===== config.mk =====
export PLATFORM = asap7
export DESIGN_NAME = fetch_sequencer
export DESIGN_NICKNAME = d
export VERILOG_FILES = /design/src/rtl/fetch_sequencer.sv
export SDC_FILE = /design/constraint.sdc
export NUM_CORES = 1
export LEC_CHECK = 0
export ABC_AREA = 1
export BUFFER_PORTS_ARGS = -buffer_cell BUFx2_ASAP7_75t_R
export CAP_MARGIN = 20
export CORE_MARGIN = 1
export CORE_UTILIZATION = 25
export CORNER = TC
export CTS_CLUSTER_DIAMETER = 10
export DETAILED_ROUTE_END_ITERATION = 6
export GPL_TIMING_DRIVEN = 1
export SLEW_MARGIN = 20
export SYNTH_ARGS = -nofsm -noshare
export SYNTH_HDL_FRONTEND = slang
export SYNTH_SLANG_ARGS = --single-unit

===== constraint.sdc =====
# times in ps, capacitances in fF
create_clock -name clk -period 320 [get_ports clk]
set_input_delay 16 -clock clk [delete_from_list [all_inputs] [get_ports clk]]
set_output_delay 16 -clock clk [all_outputs]
set_load 2 [all_outputs]

===== src/rtl/fetch_sequencer.sv =====
// rtl/fetch_sequencer.sv - program counter / instruction register sequencer alternating FETCH and EXEC; optional halt detection under FETCH_HALT_DETECT_EN
module fetch_sequencer #(
    parameter int PC_WIDTH = 8,
    parameter int RESET_PC = 0
) (
    input  logic                clk,
    input  logic                resetBar,
    input  logic [7:0]          romData,
    input  logic [7:0]          busIn,
    input  logic                doJump,
    input  logic                stall,
    output logic [PC_WIDTH-1:0] romAddr,
    output logic [PC_WIDTH-1:0] pc,
    output logic [7:0]          ir,
    output logic                phase,
    output logic                execEnable,
    output logic                immValid,
    output logic [PC_WIDTH-1:0] instrAddr,
    output logic                halted
);

    localparam logic [PC_WIDTH-1:0] L_RESET_PC = PC_WIDTH'(RESET_PC);
    localparam logic S_FETCH = 1'b0;
    localparam logic S_EXEC  = 1'b1;

    logic                r_phase;
    logic                w_phase_next;
    logic [PC_WIDTH-1:0] r_pc;
    logic [PC_WIDTH-1:0] r_instr_addr;
    logic [7:0]          r_ir;
    logic [PC_WIDTH-1:0] w_pc_next;
    logic [PC_WIDTH-1:0] w_pc_inc;
    logic [PC_WIDTH-1:0] w_jump_target;
    logic                w_halted;
    logic                w_frozen;
    logic                w_imm_operand;

    // The jump target is the bus byte resized to the PC width.
    generate
        if (PC_WIDTH == 8) begin : g_tgt_eq
            assign w_jump_target = busIn;
        end else if (PC_WIDTH > 8) begin : g_tgt_wide
            assign w_jump_target = {{(PC_WIDTH-8){1'b0}}, busIn};
        end else begin : g_tgt_narrow
            assign w_jump_target = busIn[PC_WIDTH-1:0];
        end
    endgenerate

    assign w_pc_inc      = r_pc + PC_WIDTH'(1);
    assign w_frozen      = stall | w_halted;
    assign w_imm_operand = (r_ir[2:0] == 3'd0);

`ifdef FETCH_HALT_DETECT_EN
    logic r_halted;
    logic w_halt_set;

    // A jump to the instruction's own address means the program has parked itself.
    assign w_halt_set = (r_phase == S_EXEC) & ~w_frozen & doJump
                        & (w_jump_target == r_instr_addr);

    // Sticky halt flag; only reset clears it.
    always_ff @(posedge clk or negedge resetBar) begin
        if (!resetBar) begin
            r_halted <= 1'b0;
        end else if (w_halt_set) begin
            r_halted <= 1'b1;
        end
    end

    assign w_halted = r_halted;
`else
    assign w_halted = 1'b0;
`endif

    // Phase state register.
    always_ff @(posedge clk or negedge resetBar) begin
        if (!resetBar) begin
            r_phase <= S_FETCH;
        end else begin
            r_phase <= w_phase_next;
        end
    end

    // Next phase: toggle every cycle unless stalled or halted.
    always_comb begin
        w_phase_next = r_phase;
        if (!w_frozen) begin
            case (r_phase)
                S_FETCH: w_phase_next = S_EXEC;
                default: w_phase_next = S_FETCH;
            endcase
        end
    end

    // Next PC: FETCH always steps; EXEC prefers a jump, then skips a consumed immediate.
    always_comb begin
        w_pc_next = r_pc;
        if (r_phase == S_FETCH) begin
            w_pc_next = w_pc_inc;
        end else if (doJump) begin
            w_pc_next = w_jump_target;
        end else if (w_imm_operand) begin
            w_pc_next = w_pc_inc;
        end
    end

    // PC, instruction register and fetch address; all frozen while stalled or halted.
    always_ff @(posedge clk or negedge resetBar) begin
        if (!resetBar) begin
            r_pc         <= L_RESET_PC;
            r_ir         <= 8'h00;
            r_instr_addr <= L_RESET_PC;
        end else if (!w_frozen) begin
            if (r_phase == S_FETCH) begin
                r_ir         <= romData;
                r_instr_addr <= r_pc;
            end
            r_pc <= w_pc_next;
        end
    end

    // Outputs; execEnable gates every architectural side effect in the decoder.
    always_comb begin
        romAddr    = r_pc;
        pc         = r_pc;
        ir         = r_ir;
        phase      = r_phase;
        instrAddr  = r_instr_addr;
        halted     = w_halted;
        execEnable = r_phase & ~stall & ~w_halted;
        immValid   = r_phase & ~stall & ~w_halted & w_imm_operand;
    end

endmodule


==> results by group <==
GRT
  • Overall track demand over capacity in global routing: under 10%
  • Number of global-route vias before repair: between 1.5k and 2k
  • GRT Residual Overflow: 0
  • First-pass GRT wire length: ~700 um
  • Maximum number of pins on one net before global-route repair: 26

STA
  • Fin. Hold Viols: 0
  • Setup clock skew after layout: around 4.1 ps
  • Final period utilization: roughly 81%
  • Total negative slack for setup checks: 0 ps
  • RSZ-0062 raised after global routing: false
  • Worst slack on hold paths: roughly 2.0 ps
  • Count of final max-slew check failures: 0
  • Transition time of the tightest slew-check pin: 116 ps
  • Count of endpoints failing setup in the final report: 0
  • Maximum operating frequency: between 3000 and 4000 MHz
  • Post-route minimum period: approximately 260 ps
  • Worst setup margin: 59.7 ps
  • Slew headroom: 63.7%

Synth
  • Largest family of logic cells by synthesized area: compound AO/OA/AOI/OAI gates
  • Dominant synthesized flop cell: DFFASRHQNx1
  • Proportion of netlist area held by the largest area contributor: between 40% and 50%
  • Number of flip-flops and latches in the synthesized netlist: 25
  • Mapped Area: around 22 um2
  • Post-Synthesis Mean Instance Area: between 0.1 and 0.15 um2
  • Top cells by area, synth: DFFASRHQNx1 44%, AO21x1 11%, INVx1 6.9%
  • Synthesized-area fraction occupied by ao, oa, aoi and oai cells: between 20% and 30%
  • Post-synthesis simple-gate area fraction: between 10% and 20%
  • Xor/xnor cell area share of the yosys netlist: 0.743%
  • Sequential share of the synthesized area: between 40% and 50%
  • Cell taking the most area after synthesis: DFFASRHQNx1
  • Synthesized-area fraction occupied by adder cells: 0%
  • Proportion of synthesized flip-flops having asynchronous set or reset: 100%
  • Count of different cell masters after synthesis: 22
  • Yosys warning total: 1
  • Post-Syn Instances: about 170

Pwr
  • Overall power consumption: about 0.54 mW
  • Switching power share of the total: 44.2%
  • Power density over the cells: 18700 nW/um2
  • Switching Power: roughly 0.24 mW
  • Cell leakage power: around 18 nW
  • Combinational share of power: 57.7%
  • Power share of the sequential group: between 30% and 40%
  • Cell Int Power: between 0.3 and 0.4 mW
  • Highest ir drop seen on vdd: just under 3 mV
  • Power share of the clock group: 7.4%

Die
  • Floorplan row count: 34
  • Initial Util: between 20% and 30%
  • Chip width: approximately 11 um
  • Die area: roughly 130 um2
  • Core ar.: 84.8 um2
  • Chip height: 11.3 um
  • Number of ports placed on the die boundary: 56

Clock tree
  • Clock tree root buffer cell: BUFx2
  • Clock Path Buffers: 2
  • Post-cts resize count: 0
  • CTS H-tree lvls: 1
  • Clock tree from TritonCTS: built
  • Clk slew on worst S/H paths: around 41 ps
  • CTS Buf Count: 3
  • TritonCTS Sinks: 25
  • Worst-skew pair later-pin latency: around 49 ps

Worst setup path
  • Required time worst endpoint: a little over 300 ps
  • Crit Path Category: register to output port
  • Cell family with most CP delay: flip-flops
  • R2r startpoint: phase
  • Critical path data arrival time: 244 ps
  • Setup crit start kind: register
  • Slowest cell on the critical path: DFFASRHQNx1
  • Critical path launch point: phase
  • Sum of buffers and inverters on the critical path: 2
  • Maximum single-stage delay on the critical path: between 80 and 90 ps
  • Critical path fanouts, max: 13
  • Series of cell instances along the critical path: BUFx3 -> NOR2x1 -> AND4x1 -> BUFx2
  • Kind of end point of the critical path: output port

Route
  • Number of vias per cell after detailed routing: ~5
  • Number of detailed-routing iterations run before antenna repair: 2
  • Number of DRC violations after detailed routing: 0
  • M2 WL: roughly 170 um
  • Wire per inst: 1.33 um
  • Routed length on M3: about 200 um
  • Via count: 1629
  • Number of antenna-violating nets in the routed design: 0
  • Top Layer Used: M5
  • Violation count after the first detailed-routing iteration: 24
  • Sum of routed wire length over all layers: ~440 um
  • M4 WL: 33 um

Run
  • Max cap viols: 0

Worst hold path
  • Path type of the worst min-delay path: primary input to asynchronous set/reset pin

Placed design
  • Number of cells in the design after placement: roughly 300
  • Worst slack at placement: around 95 ps
  • I/O Buffers: 54
  • Routability cong.: 0.504
  • Detail Placement HPWL: 352 um
  • Area after detailed placement: between 20 and 30 um2

Final layout
  • Final core utilization: around a third
  • Synthesis-to-layout area growth: 34.8%
  • Count of inserted antenna diode cells: 0
  • Design area: 29.1 um2
  • Fillers: around 470
  • # nets final: 282
  • Final instance count without filler cells: between 300 and 400
  • Share of post-route cells with drive strength above 1: ~38%

Status
  • Result of the run: completed
[cell usage after synthesis, types with 5 or more instances]
master / number
INVx1: 34
AO21x1: 27
DFFASRHQNx1: 25
NOR2x1: 14
OAI21x1: 11
BUFx2: 10
AND3x1: 8
AND2x2: 7
AOI21x1: 7
NAND2x1: 7
INVx2: 5
[state kept, by name, summed over array words and instances (netlist names)]
| signal | count |
|---|---|
| ir | 8 |
| phase | 1 |
| pc | 8 |
| instrAddr | 8 |
[worst min-delay path: stages]
cell and delay, ps:
BUFx2 13, BUFx2 16, BUFx2 50
[final cells by class]
class                      count  area (um2)  share of cell area [%]
clock buffer                   4       0.292                    1.00
tie                           26        1.14                    3.91
sequential                    25        9.48                    32.5
tap                           68        1.98                    6.81
inverter                      41        1.92                    6.61
multi-input combinational     91        8.82                    30.3
timing repair buffer          74        5.48                    18.8
[power by group through the flow]
| stage | Combinational [mW] | Sequential, mW | Clock (mW) |
|---|---|---|---|
| final | 0.313 | 0.190 | 0.0400 |
| after global routing | 0.334 | 0.193 | 0.0439 |
| after CTS | 0.319 | 0.190 | 0.0410 |
| after detailed placement | 0.315 | 0.194 | 0 |
| after global placement | 0.313 | 0.194 | 0 |
| after floorplan | 0.248 | 0.188 | 0 |
[cells by family after synthesis]
family / Yosys count
xor+xnor: 1
simple gates: 44
compound gates: 46
other cells: 2
buf+inv: 56
flops: 25
[path summary, 6_finish.rpt]
| path | slack (ps) | endpoint | cells past startpoint |
|---|---|---|---|
| max reg2reg | 88 | instrAddr[3] | 4 |
| max | 60 | immValid | 4 |
| min in group clk | 5 | phase | 3 |
| min | 2 | pc[6] | 3 |
| max in group asynchronous | 283 | pc[5] | 3 |
| min reg2reg | 67 | ir[4] | 2 |
[cell usage in the layout (no fill, tap or decap)]
master       instances
AND2x2               7
AND3x1               8
AND4x1               1
AO21x1              27
AO21x2               1
AOI21x1              7
BUFx2               76
BUFx3                1
BUFx6f               1
DFFASRHQNx1         25
INVx1               34
INVx2                5
INVx3                2
NAND2x1              7
NAND2x2              2
NOR2x1              14
NOR2x2               2
OAI21x1             11
OR3x1                3
TIEHIx1             25
TIELOx1              1
XOR2x2               1
[timing repair]
action,4_1_cts,5_1_grt
hold buffers,18,0
hold endpoints to repair,41,0
setup buffers,0,0
[metal layers]
metal	GRT usage [%]	up-vias
M3	8.28	87
M2	9.34	837
M7	0	-
M4	1.58	35
M5	2.31	0
M1	-	670
M6	0	0
Power figures use the tool's default switching activity.
